### config.mk
export PLATFORM = ihp-sg13g2
export DESIGN_NAME = slot_game_ctrl_flat
export DESIGN_NICKNAME = d
export VERILOG_FILES = /design/src/rtl/slot_pkg.sv /design/src/rtl/slot_game_ctrl_if.sv /design/src/rtl/slot_game_ctrl_rise_detect.sv /design/src/rtl/slot_game_ctrl.sv /design/src/flat_wrapper.sv
export SDC_FILE = /design/constraint.sdc
export NUM_CORES = 1
export LEC_CHECK = 0
export BUFFER_PORTS_ARGS = -buffer_cell sg13g2_buf_2
export CORE_AREA = 18 18 90 93
export CTS_CLUSTER_SIZE = 7
export DETAILED_ROUTE_END_ITERATION = 6
export DIE_AREA = 0 0 108 111
export PLACE_DENSITY = 0.85
export SLEW_MARGIN = 10
export SYNTH_ARGS = -nofsm -noshare
export SYNTH_HDL_FRONTEND = slang
export SYNTH_SLANG_ARGS = --single-unit
export TNS_END_PERCENT = 5
### constraint.sdc
create_clock -name clk_2 -period 2.1 [get_ports clk_2]
set_clock_uncertainty 0.1 [all_clocks]
set_input_delay 0.105 -clock clk_2 [delete_from_list [all_inputs] [get_ports clk_2]]
set_output_delay 0.105 -clock clk_2 [all_outputs]
set_load 0.005 [all_outputs]
### src/rtl/slot_pkg.sv
// slot_pkg: shared state encoding and default game constants for the slot controller
package slot_pkg;
  typedef enum logic [2:0] {IDLE, SPIN0, SPIN1, SPIN2, EVAL} state_t;
  localparam int DEF_NBITS_COUNT   = 4;
  localparam int DEF_NBITS_CRED    = 8;
  localparam int DEF_INIT_CREDITS  = 10;
  localparam int DEF_BET           = 1;
  localparam int DEF_PAIR_PRIZE    = 2;
  localparam int DEF_JACKPOT_PRIZE = 10;
  localparam int DEF_COIN_VALUE    = 5;
  localparam int DEF_AUTO_STOP     = 8;
endpackage

### src/rtl/slot_game_ctrl_if.sv
// slot_game_ctrl_if: player switches, reel digits in; locks, balance and flags out
// master: drives start/stop/coin/reel1..3, reads trava/credits/win/jackpot/busy/no_credit
// slave : the game controller side
interface slot_game_ctrl_if import slot_pkg::*; #(
  parameter int NBITS_COUNT = DEF_NBITS_COUNT,
  parameter int NBITS_CRED  = DEF_NBITS_CRED
);
  logic                   start, stop, coin;
  logic [NBITS_COUNT-1:0] reel1, reel2, reel3;
  logic [2:0]             trava;
  logic [NBITS_CRED-1:0]  credits;
  logic                   win, jackpot, busy, no_credit;
  modport master (output start, stop, coin, reel1, reel2, reel3,
                  input  trava, credits, win, jackpot, busy, no_credit);
  modport slave  (input  start, stop, coin, reel1, reel2, reel3,
                  output trava, credits, win, jackpot, busy, no_credit);
endinterface

### src/rtl/slot_game_ctrl_rise_detect.sv
// rise_detect: rising-edge detector for a level switch
// ports: clk_2, reset (sync, active-low), d (switch level), rise (one-cycle event)
// prev resets to 1 so a switch held high through reset yields no event
module rise_detect (
  input  logic clk_2,
  input  logic reset,
  input  logic d,
  output logic rise
);
  logic prev_q, prev_d;
  always_comb prev_d = d;
  always_ff @(posedge clk_2) prev_q <= !reset ? 1'b1 : prev_d;
  assign rise = d & ~prev_q;
endmodule

### src/rtl/slot_game_ctrl.sv
// slot_game_ctrl: three-reel spin sequencer, scorer and saturating credit keeper
// ports: clk_2, reset (sync, active-low), bus (slave): switches and reel digits in,
// per-reel locks, credit balance, win/jackpot/busy flags and no_credit out
module slot_game_ctrl import slot_pkg::*; #(
  parameter int NBITS_COUNT   = DEF_NBITS_COUNT,
  parameter int NBITS_CRED    = DEF_NBITS_CRED,
  parameter int INIT_CREDITS  = DEF_INIT_CREDITS,
  parameter int BET           = DEF_BET,
  parameter int PAIR_PRIZE    = DEF_PAIR_PRIZE,
  parameter int JACKPOT_PRIZE = DEF_JACKPOT_PRIZE,
  parameter int COIN_VALUE    = DEF_COIN_VALUE,
  parameter int AUTO_STOP     = DEF_AUTO_STOP
) (
  input logic        clk_2,
  input logic        reset,
  slot_game_ctrl_if.slave bus
);
  localparam int TW = $clog2(AUTO_STOP) + 1;
  localparam int CW = NBITS_CRED + 2;
  localparam logic [CW-1:0] MAX_CRED = CW'((1 << NBITS_CRED) - 1);
  state_t                state_q, state_d;
  logic [2:0]            trava_q, trava_d;
  logic [NBITS_CRED-1:0] credits_q, credits_d;
  logic [TW-1:0]         timer_q, timer_d;
  logic                  win_q, win_d, jackpot_q, jackpot_d, busy_q, busy_d;
  logic                  start_r, stop_r, coin_r, no_credit, acc_start, adv, three, pair;
  logic [CW-1:0]         prize, sum;
  rise_detect u_start (.clk_2(clk_2), .reset(reset), .d(bus.start), .rise(start_r));
  rise_detect u_stop  (.clk_2(clk_2), .reset(reset), .d(bus.stop),  .rise(stop_r));
  rise_detect u_coin  (.clk_2(clk_2), .reset(reset), .d(bus.coin),  .rise(coin_r));
  assign no_credit = credits_q < NBITS_CRED'(BET);
  always_comb begin
    three     = (bus.reel1 == bus.reel2) && (bus.reel2 == bus.reel3);
    pair      = (bus.reel1 == bus.reel2) || (bus.reel1 == bus.reel3) || (bus.reel2 == bus.reel3);
    acc_start = (state_q == IDLE) && start_r && !no_credit;
    adv       = stop_r || (timer_q == TW'(AUTO_STOP - 1));
    prize     = (state_q != EVAL) ? '0 : three ? CW'(JACKPOT_PRIZE) : pair ? CW'(PAIR_PRIZE) : '0;
    // at most +coin+prize on top of a full balance, and the bet is only taken when affordable
    sum       = CW'(credits_q) + (coin_r ? CW'(COIN_VALUE) : '0) + prize - (acc_start ? CW'(BET) : '0);
    credits_d = (sum > MAX_CRED) ? MAX_CRED[NBITS_CRED-1:0] : sum[NBITS_CRED-1:0];
    state_d   = state_q;
    trava_d   = trava_q;
    win_d     = win_q;
    jackpot_d = jackpot_q;
    timer_d   = timer_q + TW'(1);
    case (state_q)
      IDLE: begin
        timer_d = '0;
        if (acc_start) begin
          state_d   = SPIN0;
          trava_d   = 3'b000;
          win_d     = 1'b0;
          jackpot_d = 1'b0;
        end
      end
      SPIN0: if (adv) begin state_d = SPIN1; trava_d = 3'b001; timer_d = '0; end
      SPIN1: if (adv) begin state_d = SPIN2; trava_d = 3'b011; timer_d = '0; end
      SPIN2: if (adv) begin state_d = EVAL;  trava_d = 3'b111; timer_d = '0; end
      default: begin
        state_d   = IDLE;
        timer_d   = '0;
        win_d     = pair;
        jackpot_d = three;
      end
    endcase
    busy_d = state_d != IDLE;
  end
  always_ff @(posedge clk_2) begin
    if (!reset) begin
      state_q   <= IDLE;
      trava_q   <= 3'b111;
      credits_q <= NBITS_CRED'(INIT_CREDITS);
      timer_q   <= '0;
      win_q     <= 1'b0;
      jackpot_q <= 1'b0;
      busy_q    <= 1'b0;
    end else begin
      state_q   <= state_d;
      trava_q   <= trava_d;
      credits_q <= credits_d;
      timer_q   <= timer_d;
      win_q     <= win_d;
      jackpot_q <= jackpot_d;
      busy_q    <= busy_d;
    end
  end
  assign bus.trava     = trava_q;
  assign bus.credits   = credits_q;
  assign bus.win       = win_q;
  assign bus.jackpot   = jackpot_q;
  assign bus.busy      = busy_q;
  assign bus.no_credit = no_credit;
endmodule

### src/flat_wrapper.sv
// flat-port wrapper written by rule: the top's interface ports become plain ports
module slot_game_ctrl_flat import slot_pkg::*;
#(
  parameter int NBITS_COUNT   = DEF_NBITS_COUNT,
  parameter int NBITS_CRED    = DEF_NBITS_CRED,
  parameter int INIT_CREDITS  = DEF_INIT_CREDITS,
  parameter int BET           = DEF_BET,
  parameter int PAIR_PRIZE    = DEF_PAIR_PRIZE,
  parameter int JACKPOT_PRIZE = DEF_JACKPOT_PRIZE,
  parameter int COIN_VALUE    = DEF_COIN_VALUE,
  parameter int AUTO_STOP     = DEF_AUTO_STOP
)
  (clk_2, reset, bus_start, bus_stop, bus_coin, bus_reel1, bus_reel2, bus_reel3, bus_trava, bus_credits, bus_win, bus_jackpot, bus_busy, bus_no_credit);
  slot_game_ctrl_if #(.NBITS_COUNT(NBITS_COUNT), .NBITS_CRED(NBITS_CRED)) bus_i ();
  input logic clk_2;
  input logic reset;
  input wire logic [$bits(bus_i.start)-1:0] bus_start;
  input wire logic [$bits(bus_i.stop)-1:0] bus_stop;
  input wire logic [$bits(bus_i.coin)-1:0] bus_coin;
  input wire logic [$bits(bus_i.reel1)-1:0] bus_reel1;
  input wire logic [$bits(bus_i.reel2)-1:0] bus_reel2;
  input wire logic [$bits(bus_i.reel3)-1:0] bus_reel3;
  output wire logic [$bits(bus_i.trava)-1:0] bus_trava;
  output wire logic [$bits(bus_i.credits)-1:0] bus_credits;
  output wire logic [$bits(bus_i.win)-1:0] bus_win;
  output wire logic [$bits(bus_i.jackpot)-1:0] bus_jackpot;
  output wire logic [$bits(bus_i.busy)-1:0] bus_busy;
  output wire logic [$bits(bus_i.no_credit)-1:0] bus_no_credit;
  assign bus_i.start = bus_start;
  assign bus_i.stop = bus_stop;
  assign bus_i.coin = bus_coin;
  assign bus_i.reel1 = bus_reel1;
  assign bus_i.reel2 = bus_reel2;
  assign bus_i.reel3 = bus_reel3;
  assign bus_trava = bus_i.trava;
  assign bus_credits = bus_i.credits;
  assign bus_win = bus_i.win;
  assign bus_jackpot = bus_i.jackpot;
  assign bus_busy = bus_i.busy;
  assign bus_no_credit = bus_i.no_credit;
  slot_game_ctrl #(.NBITS_COUNT(NBITS_COUNT), .NBITS_CRED(NBITS_CRED), .INIT_CREDITS(INIT_CREDITS), .BET(BET), .PAIR_PRIZE(PAIR_PRIZE), .JACKPOT_PRIZE(JACKPOT_PRIZE), .COIN_VALUE(COIN_VALUE), .AUTO_STOP(AUTO_STOP)) u_core (.clk_2(clk_2), .reset(reset), .bus(bus_i));
endmodule
Yosys cells after proc, flatten, opt, wreduce, memory -nomap -nowiden:

Index checks and enable logic that the tools add are counted.

* register bits after elaboration: 24
* bits of input ports: 17
* output and inout port bits: 15
* logic and storage cells: 71

* $add $sub $neg: 4
* $lt $le $gt $ge: 2
* eq/ne operators: 12
* mux-type cells: 19
* bitwise logic cells: 8
* reductions and logical operators: 15

Operator list (count)
* $mux 3: 9
* $pmux 3 s4: 2
* $mux 10: 2
* $eq 4x4->1: 3
* $add 10x10->10: 1
* $add 8x10->10: 1
* $gt 10x8->1 const B: 1
* $sub 10x10->10: 1
* $lt 8x1->1 const B: 1
* $mux 8: 1
* $ne 2x1->1 const B: 4
* $eq 3x2->1 const B: 2
* $reduce_or 3->1: 2
* $not 1->1: 5
* $reduce_and 5->1: 1
* $add 4x1->4 const B: 1
* $eq 4x3->1 const B: 1
* $pmux 1 s2: 2
* $reduce_bool 4->1: 1
* $and 1x1->1: 3
* $eq 3x1->1 const B: 1
* $logic_and 1x1->1: 3
* $logic_not 3->1: 1
* $logic_or 1x1->1: 3
* other kinds (7): 8

Depth between registers and ports, before layout:

Gate-level depths: netlist of the first run.

* word-level depth: 10
* gate-level depth with buffers: 11
* depth with buffers taken out: 9

Cells and area by module:

Synthesis of the first run repeated with hierarchy kept, for this count alone.

* cell total of the unflattened synthesis: 189
* area, all modules: 2839.4 µm²

Modules (own cells, without submodules)
* slot_game_ctrl: times used 1, cells each 177, area an instance 2605.3 µm², sequential area each 1028.8 µm²
* rise_detect: times used 3, cells each 4, area an instance 78.0 µm², sequential area each 49.0 µm²

Least setup slack after synthesis of the first run:

Ideal clock, no wire load.

* path type: register -> register
* start: register u_core.credits_q[4] (netlist: u_core.bus.credits[4])
* end: register u_core.credits_q[5] (netlist: u_core.bus.credits[5])
* setup time: 0.122 ns
* arrival time: 1.426 ns
* required time: 1.878 ns
* slack: 0.452 ns
* stages on the path, launching flop included: 12
* buffers on the path: 2
* clock period less this slack: 1.648 ns
* cell sequence: dfrbpq_1 > buf_8 > or2_1 > nand2b_2 > o21ai_1 > a21o_1 > buf_8 > a221oi_1 > nor4_2 > mux2_2 > inv_1 > a21oi_1

* longest elaborated chain between the ends: 7
* elaborated cells on any way between the ends: 9
* classes of those cells: add/sub: 3; order compare: 2; mux: 2; reduce/logical: 2

Ends and longest elaborated chain
* start, declared: line slot_game_ctrl.sv:23 `logic [NBITS_CRED-1:0] credits_q, credits_d;`
* start signal, assigned: line slot_game_ctrl.sv:72 `credits_q <= NBITS_CRED'(INIT_CREDITS);`
* start signal, assigned: line slot_game_ctrl.sv:80 `credits_q <= credits_d;`
* parallel branches: the longest is 4 deep, another holds $add 8x10->10
* $sub 10x10->10 (*): line slot_game_ctrl.sv:39 `sum = CW'(credits_q) + (coin_r ? CW'(COIN_VALUE) : '0) + prize - (acc_start ? CW'(BET) : '0);`
* $gt 10x8->1: line slot_game_ctrl.sv:40 `credits_d = (sum > MAX_CRED) ? MAX_CRED[NBITS_CRED-1:0] : sum[NBITS_CRED-1:0];`
* $mux 8 (*): line slot_game_ctrl.sv:40

Every way passes the cells marked *.
A chain may end at the register's enable or synchronous reset.

Final worst setup path of the first run:

* start: input bus_start
* end: register u_core.credits_q[6] (netlist: u_core.bus.credits[6])

* longest elaborated chain between the ends: 7

Ends and longest elaborated chain
* start, declared: line flat_wrapper.sv:17 `input wire logic [$bits(bus_i.start)-1:0] bus_start;`
* $and 1x1->1 (*): line slot_game_ctrl_rise_detect.sv:13 `assign rise = d & ~prev_q;`
* $logic_and 1x1->1 (*) (2 in series): line slot_game_ctrl.sv:35 `acc_start = (state_q == IDLE) && start_r && !no_credit;`
* $mux 1 (*): line slot_game_ctrl.sv:39
* $sub 10x10->10 (*): line slot_game_ctrl.sv:39
* $gt 10x8->1: line slot_game_ctrl.sv:40
* $mux 8 (*): line slot_game_ctrl.sv:40

Every way passes the cells marked *; elsewhere a longest branch is shown, timed or not.

==> results.py, run 1 <==
metrics = {
    "run_status": {
        "status": "finished, final reports clean",
    },
    "clocking": {
        "cts.path.max_buffers": 2,
        "cts.clk_slew.worst_paths_ns": 0.05,
        "cts_buffers": 5,
        "cts_resized": 0,
        "insertion_delay_ns": 0.19,
        "htreeDepth": 2,
        "cts.sinks": 24,
        "cts_root_buf": "buf_4",
        "cts_tree": "done",
    },
    "floorplan": {
        "coreArea_mm2": 0.00514,
        "die-area_mm2": 0.0120,
        "taps": 0,
        "row_count": 19,
        "die_w_um": 108,
        "die_height_um": 111,
        "pin_count": 32,
        "start_util_pct": 54.0,
    },
    "critical_path": {
        "cp_common_cell": "nor4_2",
        "crit_path_end_kind": "flop",
        "rr_startpoint": "u_core.bus.credits[2]",
        "path_cells": "dlygate4sd3_1 > buf_2 > nand2b_1 > nor4_2 > nand3_1 > o21ai_1 > a221oi_1 > nor4_2 > nor2_2 > mux2_1 > a21oi_2",
        "slowest_stage": "dlygate4sd3_1",
        "crit_buf_inv": 2,
        "worstPathArrival_ns": 1.87,
        "cpLargestDelayFamily": "simple AND/OR/NAND/NOR gates",
        "startpoint": "bus_start",
        "r2r_slack_ns": 0.23,
        "cp.required_ns": 2.07,
        "cp_slowest_stage_delay_ns": 0.36,
        "cp-start-kind": "primary input",
        "path_class": "primary input to flop",
        "critPathMaxFanout": 5,
    },
    "cells_and_area": {
        "syn_to_final_growth_pct": 20.8,
        "num-nets-final": 265,
        "drive_gt1_share_pct": 17.9,
        "final_common_cell": "buf_2",
        "n_antenna_cell": 0,
        "final_cell_mix": "31 x buf_2, 24 x dfrbpq_1, 24 x tiehi, 23 x xnor2_1, 18 x nand2_1",
        "fillers": 271,
        "stdcell_count": 246,
    },
    "hold_path": {
        "hp-start": "u_core.timer_q[3]",
        "hp-class": "flop to flop",
    },
    "place": {
        "detailed_place_hpwl_um": 3880,
        "post-place-cells": 236,
        "port_buffers": 31,
        "globalplace.congestion": 0.458,
    },
    "sta": {
        "fmax_mhz": 526,
        "hold_slack_ns": 0.194,
        "hold_viol": 0,
        "period_share_pct": 90.5,
        "setup_violations": 0,
        "drv_slew": 0,
        "tightest_slew_ns": 0.274,
        "drv_fanout": 0,
        "min_period_ns": 1.90,
        "slew_headroom_pct": 89.1,
        "rsz0062_at_grt": "true",
    },
    "synth": {
        "syn_area_mm2": 0.00277,
        "ys.warnings.count": 1,
        "ys_seq_area_share_pct": 42.4,
        "yosys_register_bits": 24,
        "synth_top_cell_area_share_pct": 42.4,
        "synth_cell_types": 32,
        "yosys-top-cells-area": "dfrbpq_1 42%, xnor2_1 12%, nand2_1 4.7%",
        "syn_area_per_cell_um2": 15.3,
        "syn_inst": 181,
        "yosys.area.top_type": "dfrbpq_1",
    },
    "global_route": {
        "grt_pass1_vias": 1403,
        "antenna_found_initial": 0,
        "grt_max_degree": 9,
        "grt-ovfl-total": 0,
        "grt_use_total_pct": 5.97,
        "grt_first_pass_wirelength_um": 8160,
    },
    "routing": {
        "first_pass_iters": 4,
        "antenna_left": 0,
        "drc": 0,
        "vias_per_cell": 5.56,
        "drt_wl_total_um": 4870,
        "drt_iter0_drc": 161,
        "drt-wirelength-per-cell_um": 19.8,
        "num_vias": 1368,
    },
    "power_and_ir_drop": {
        "pwr-share-seq_pct": 64.3,
        "swShare_pct": 20.2,
        "internal-power_uw": 826,
        "power_density_mw_per_mm2": 309,
        "power_switching_uw": 209,
        "clock_power_share_pct": 17.5,
        "p_comb_share_pct": 18.2,
        "p_total_mw": 1.04,
        "ir_drop_mv": 1.53,
        "power.leakage_nw": 127,
    },
    "job": {
        "cap_violations": 0,
    },
}
-- routing by layer --
layer   GRT usage [%]  routed length (um)  vias to the layer above
Metal1              -                   -                      741
Metal3           8.56                1910                       29
Metal2           16.5                2850                      598
Metal4              0                 103                        0
Metal5              0                   0                        -
-- layout make-up --
class                      instances  area [um^2]  share of cell area [%]
inverter                           8         43.5                    1.30
tie                               24          174                    5.20
clock buffer                       5         72.6                    2.17
multi-input combinational        143         1480                    44.1
sequential                        24         1180                    35.1
timing repair buffer              42          406                    12.1
-- Yosys cell counts --
master	count
a21oi_1	12
nand2b_2	1
buf_1	3
nand4_1	3
or3_2	1
nor2b_2	1
nor4_1	3
xnor2_1	23
a221oi_1	2
inv_1	8
tiehi	1
nand3_1	9
nand2_1	18
nand2b_1	11
or2_1	3
nor2_1	16
nor4_2	2
a22oi_1	4
dfrbpq_1	24
a21o_1	1
buf_8	2
a21oi_2	1
nor2_2	1
nor3_1	6
nand3b_1	1
and3_1	1
mux2_1	1
nor2b_1	3
mux2_2	1
and2_1	2
o21ai_1	14
xor2_1	2
-- metrics by stage --
stage	setup TNS, ns	setup WS [ns]	util (%)	instance area (um^2)
3_5_place_dp	0	0.259	62.2	3200
6_report	0	0.199	65.2	3350
5_1_grt	-0.00291	-0.00291	65.2	3350
3_3_place_gp	0	0.314	62.2	3200
2_1_floorplan	0	0.452	-	2940
4_1_cts	0	0.226	65.2	3350
-- worst min-delay path, delay by kind of cell, from the launching register on --
family	cells	cell delay (ns)
flops	1	0.19
simple gates	2	0.07
-- path summary, 6_finish.rpt --
| path | end | depth (start not counted) |
|---|---|---|
| max reg2reg | u_core.bus.credits[6] | 9 |
| min reg2reg | u_core.timer_q[3] | 2 |
| max | u_core.bus.credits[6] | 11 |
| min | u_core.timer_q[3] | 2 |
-- power groups by stage --
stage | Combinational [mW] | Sequential, mW | Clock (mW)
CTS | 0.187 | 0.666 | 0.187
finish | 0.188 | 0.665 | 0.181
detailed placement | 0.180 | 0.673 | 0
global placement | 0.177 | 0.672 | 0
floorplan | 0.131 | 0.670 | 0
global route | 0.208 | 0.669 | 0.203
-- state kept, by name, summed over array words and instances (netlist names) --
name                   count
u_core.state_q             3
u_core.bus.credits         8
u_core.u_start.prev_q      1
u_core.bus.jackpot         1
u_core.bus.busy            1
u_core.bus.win             1
u_core.timer_q             4
u_core.u_stop.prev_q       1
u_core.bus.trava           3
u_core.u_coin.prev_q       1
-- cell families (layout without fill, tap and decap cells) --
family          Yosys count  count (layout)  share of synthesized area (%)
xor+xnor                 25              25                           13.1
mux                       2               2                           1.37
buf+inv                  13              55                           4.06
flops                    24              24                           42.4
other cells               1              24                          0.262
simple gates             82              82                           26.8
compound gates           34              34                           12.1
-- timing repair --
item                                    CTS  global route
hold buffers                              5             0
setup buffers                             0             0
endpoints found under the setup margin    0             3
hold endpoints to repair                  6             0
Power figures use the tool's default switching activity.
==> run 2: changes to the inputs <==
--- a/config.mk
+++ b/config.mk
@@ -6,10 +6,10 @@
 export NUM_CORES = 1
 export LEC_CHECK = 0
 export BUFFER_PORTS_ARGS = -buffer_cell sg13g2_buf_2
-export CORE_AREA = 18 18 90 93
+export CORE_AREA = 20 20 92 95
 export CTS_CLUSTER_SIZE = 7
 export DETAILED_ROUTE_END_ITERATION = 6
-export DIE_AREA = 0 0 108 111
+export DIE_AREA = 0 0 112 115
 export PLACE_DENSITY = 0.85
 export SLEW_MARGIN = 10
 export SYNTH_ARGS = -nofsm -noshare
==> results.py, run 2 (same netlist as run 1, synthesis figures left out) <==
metrics = {
    "clocking": {
        "cts.sinks": 24,
        "cts_root_buf": "buf_4",
        "cts.clk_slew.worst_paths_ns": 0.05,
        "cts.path.max_buffers": 2,
        "cts_buffers": 5,
        "insertion_delay_ns": 0.19,
        "cts_tree": "done",
        "htreeDepth": 2,
        "cts_setup_buffers": 0,
    },
    "routing": {
        "first_pass_iters": 4,
        "num_vias": 1324,
        "vias_per_cell": 5.45,
        "drc": 0,
        "drt_iter0_drc": 75,
        "antenna_left": 0,
        "drt_wl_total_um": 4920,
        "drt-wirelength-per-cell_um": 20.2,
    },
    "cells_and_area": {
        "num-nets-final": 262,
        "multi_input_area_mm2": 0.00148,
        "seqCellArea_mm2": 0.00118,
        "drive_gt1_share_pct": 18.1,
        "final_cell_mix": "31 x buf_2, 24 x dfrbpq_1, 24 x tiehi, 23 x xnor2_1, 18 x nand2_1",
        "syn_to_final_growth_pct": 19.4,
        "final_common_cell": "buf_2",
        "fillers": 272,
        "n_antenna_cell": 0,
        "largest_reg_flops": 8,
        "stdcell_count": 243,
    },
    "sta": {
        "fin_ws_ns": 0.149,
        "setup_violations": 0,
        "setup_tns_ns": 0,
        "drv_fanout": 0,
        "fmax_mhz": 512,
        "period_share_pct": 92.9,
        "drv_slew": 0,
        "min_period_ns": 1.95,
        "slew_headroom_pct": 90.3,
        "tightest_slew_ns": 0.244,
        "rsz0062_at_grt": "false",
        "hold_viol": 0,
    },
    "critical_path": {
        "critPathMaxFanout": 5,
        "slowest_stage": "dlygate4sd3_1",
        "cp.required_ns": 2.06,
        "worstPathArrival_ns": 1.91,
        "crit_buf_inv": 2,
        "path_class": "primary input to flop",
        "cp-start-kind": "primary input",
        "cpLargestDelayFamily": "simple AND/OR/NAND/NOR gates",
        "crit_path_end_kind": "flop",
        "path_cells": "dlygate4sd3_1 > buf_2 > nand2b_1 > nor4_2 > nand3_1 > o21ai_1 > a221oi_1 > nor4_2 > nand2b_1 > xnor2_1 > o21ai_1",
        "cp_slowest_stage_delay_ns": 0.35,
    },
    "power_and_ir_drop": {
        "ir_drop_mv": 2.33,
        "power_density_mw_per_mm2": 311,
        "power.leakage_nw": 128,
    },
    "global_route": {
        "grt_use_total_pct": 5.57,
        "grt_pass1_vias": 1321,
        "grt_first_pass_wirelength_um": 8010,
        "grt_max_degree": 9,
        "grt-ovfl-total": 0,
        "antenna_found_initial": 0,
    },
    "floorplan": {
        "taps": 0,
        "coreArea_mm2": 0.00514,
        "die_height_um": 115,
        "start_util_pct": 54.0,
        "die-area_mm2": 0.0129,
        "die_w_um": 112,
        "pin_count": 32,
        "row_count": 19,
    },
    "place": {
        "globalplace.congestion": 0.484,
        "detailed_place_hpwl_um": 4070,
        "place_ws_ns": 0.260,
        "port_buffers": 31,
        "post-place-cells": 235,
    },
    "hold_path": {
        "hp-class": "primary input to flop",
    },
    "job": {
        "cap_violations": 0,
    },
    "run_status": {
        "status": "finished, final reports clean",
    },
}
==> run 2: changes by cell type in the layout (fill, tap and decap cells not counted), sizes merged <==
cell	change
dlygate4sd3	-2
buf	-1
==> run 2: final timing paths <==
kind                                            start                    end  slack, ns  depth (start not counted)
worst max-delay path                        bus_start  u_core.bus.credits[4]       0.15                         11
worst min-delay path                            reset  u_core.bus.credits[5]       0.03                          3
worst min register to register      u_core.timer_q[3]      u_core.timer_q[3]       0.20                          2
worst max register to register  u_core.bus.credits[2]  u_core.bus.credits[4]       0.22                          9
==> run 2: worst min-delay path: cells and delay by family <==
family	cells	cell delay, ns
compound gates	2	0.08
buf+inv	1	0.10
==> run 2: timing repair <==
item / 4_1_cts / 5_1_grt
hold buffers: 3 / 0
hold endpoints to repair: 3 / 0
resized for setup: 0 / 0
==> run 2: metrics by stage <==
stage	utilization [%]	power (mW)	area (um^2)	hold slack [ns]
6_report	64.5	1.03	3310	0.0282
5_1_grt	64.5	1.08	3310	0.0283
4_1_cts	64.5	1.04	3310	0.0262
3_5_place_dp	62.1	0.855	3190	0.177
3_3_place_gp	62.1	0.850	3190	0.176
2_1_floorplan	-	0.801	2940	0.102
==> run 2: metal layers <==
metal / global-route usage, % / routed length (um)
Metal2: 16.6 / 2900
Metal3: 7.02 / 1830
Metal4: 0.158 / 197
Metal5: 0 / 0
==> run 2: report_power, final <==
part	total, mW	internal [mW]	switching, mW
registers	0.665	0.644	0.0214
logic	0.185	0.0920	0.0927
clock network	0.181	0.0878	0.0931
==> run 2: layout make-up <==
cell class | count | area share, %
multi-input cells | 143 | 44.7
clock buffers | 5 | 2.19
repair buffers | 39 | 11.1
tie cells | 24 | 5.26
flip-flops and latches | 24 | 35.5
inverters | 8 | 1.32
==> run 3: changes to the inputs <==
--- a/config.mk
+++ b/config.mk
@@ -6,10 +6,10 @@
 export NUM_CORES = 1
 export LEC_CHECK = 0
 export BUFFER_PORTS_ARGS = -buffer_cell sg13g2_buf_2
-export CORE_AREA = 20 20 92 95
+export CORE_AREA = 18 18 90 93
 export CTS_CLUSTER_SIZE = 7
 export DETAILED_ROUTE_END_ITERATION = 6
-export DIE_AREA = 0 0 112 115
+export DIE_AREA = 0 0 108 111
 export PLACE_DENSITY = 0.85
 export SLEW_MARGIN = 10
 export SYNTH_ARGS = -nofsm -noshare
==> constraint.sdc (replaced) <==
create_clock -name clk_2 -period 1.9 [get_ports clk_2]
set_clock_uncertainty 0.1 [all_clocks]
set_input_delay 0.095 -clock clk_2 [delete_from_list [all_inputs] [get_ports clk_2]]
set_output_delay 0.095 -clock clk_2 [all_outputs]
set_load 0.005 [all_outputs]
==> results.py, run 3 (same netlist as run 1, synthesis figures left out) <==
metrics = {
    "run_status": {
        "status": "finished, final reports clean",
    },
    "cells_and_area": {
        "largest_reg_flops": 8,
        "final_common_cell": "buf_2",
        "syn_to_final_growth_pct": 22.6,
        "n_antenna_cell": 0,
        "fillers": 278,
        "final_cell_area_mm2": 0.00340,
        "final_cell_mix": "34 x buf_2, 24 x tiehi, 23 x xnor2_1, 23 x dfrbpq_1, 18 x nand2_1",
        "drive_gt1_share_pct": 19.8,
        "num-nets-final": 271,
        "stdcell_count": 252,
        "fin_util_pct": 66.2,
    },
    "sta": {
        "setup_violations": 0,
        "hold_viol": 0,
        "slew_headroom_pct": 89.9,
        "drv_slew": 0,
        "fmax_mhz": 557,
        "fin_ws_ns": 0.105,
        "tightest_slew_ns": 0.254,
        "hold_slack_ns": 0.0213,
        "setup_tns_ns": 0,
        "rsz0062_at_grt": "true",
        "min_period_ns": 1.79,
        "period_share_pct": 94.5,
        "drv_fanout": 0,
    },
    "routing": {
        "num_vias": 1428,
        "antenna_left": 0,
        "vias_per_cell": 5.67,
        "drt_wl_total_um": 5110,
        "first_pass_iters": 4,
        "drc": 0,
        "drt_iter0_drc": 112,
        "drt-wirelength-per-cell_um": 20.3,
    },
    "critical_path": {
        "reg2reg_depth": 11,
        "worstPathArrival_ns": 1.77,
        "crit_path_end_kind": "flop",
        "path_cells": "dlygate4sd3_1 > buf_2 > nand2b_2 > nor4_2 > nand3_1 > o21ai_1 > buf_2 > a221oi_1 > nor4_2 > buf_2 > mux2_2 > inv_1 > a21oi_1",
        "cp_slowest_stage_delay_ns": 0.34,
        "cp.required_ns": 1.87,
        "path_class": "primary input to flop",
        "slowest_stage": "dlygate4sd3_1",
        "cp-start-kind": "primary input",
        "cp_common_cell": "buf_2",
        "critPathMaxFanout": 5,
    },
    "clocking": {
        "cts.clk_slew.worst_paths_ns": 0.05,
        "htreeDepth": 2,
        "cts_tree": "done",
        "cts_root_buf": "buf_4",
        "cts.sinks": 24,
        "cts_buffers": 5,
        "insertion_delay_ns": 0.20,
        "cts.path.max_buffers": 2,
    },
    "global_route": {
        "grt_max_degree": 9,
        "grt_first_pass_wirelength_um": 8500,
        "grt_pass1_vias": 1444,
        "grt_use_total_pct": 6.21,
        "grt-ovfl-total": 0,
        "antenna_found_initial": 0,
    },
    "place": {
        "place_ws_ns": 0.119,
        "globalplace.congestion": 0.462,
        "post-place-cells": 238,
        "detailed_place_hpwl_um": 4040,
        "port_buffers": 31,
        "placed_area_mm2": 0.00321,
    },
    "floorplan": {
        "coreArea_mm2": 0.00514,
        "die_w_um": 108,
        "pin_count": 32,
        "die-area_mm2": 0.0120,
        "start_util_pct": 54.0,
        "row_count": 19,
        "taps": 0,
        "die_height_um": 111,
    },
    "power_and_ir_drop": {
        "p_total_mw": 1.16,
        "power_density_mw_per_mm2": 340,
        "ir_drop_mv": 3.49,
        "power.leakage_nw": 123,
    },
    "hold_path": {
        "hp-class": "primary input to flop",
        "worstHoldPathCells": 2,
    },
    "job": {
        "cap_violations": 0,
    },
}
## run 3: cell types whose count changed in the layout (fill, tap and decap cells not counted)
cell      change
nand2b_1      -1
nor4_2        +1
nor4_1        -1
dfrbpq_1      -1
dfrbpq_2      +1
buf_1         +6
buf_2         +3
nand2b_2      +1
## run 3: area by class of cell
cell class / count / area [um^2] / area share (%)
clock buffers: 5 / 72.6 / 2.13
inverters: 8 / 43.5 / 1.28
multi-input cells: 143 / 1500 / 44.0
flip-flops and latches: 24 / 1180 / 34.6
tie cells: 24 / 174 / 5.12
repair buffers: 48 / 437 / 12.9
## run 3: timing repair
item,CTS,global route
hold buffers,3,0
setup endpoints to repair,0,8
setup buffers,0,6
hold endpoints to repair,3,0
gates resized for setup,0,4
## run 3: report_power, final
part           internal [mW]  total [mW]  switching (mW)
logic                  0.107       0.213           0.106
registers              0.712       0.737          0.0252
clock network         0.0971       0.205           0.108
## run 3: per-layer routing
layer | track usage, % | wire length (um) | share of wire [%] | vias to the layer above
Metal3 | 8.24 | 1920 | 38 | 60
Metal2 | 17.4 | 2840 | 56 | 615
Metal5 | 0 | 0 | 0 | -
Metal4 | 0.777 | 352 | 6.9 | 0
Metal1 | - | - | - | 753
## run 3: path summary, 6_finish.rpt
kind	slack (ns)	to	from
worst max register to register	0.11	u_core.bus.credits[5]	u_core.state_q[0]
worst min-delay path	0.02	u_core.state_q[2]	reset
worst max-delay path	0.11	u_core.bus.credits[5]	bus_start
worst min register to register	0.19	u_core.timer_q[3]	u_core.timer_q[3]
## run 3: worst max-delay path, delay by kind of cell
family / cells / cell delay, ns
AO/OA/AOI/OAI: 3 / 0.24
AND/OR/NAND/NOR: 4 / 0.54
buffers and inverters: 5 / 0.72
multiplexers: 1 / 0.18
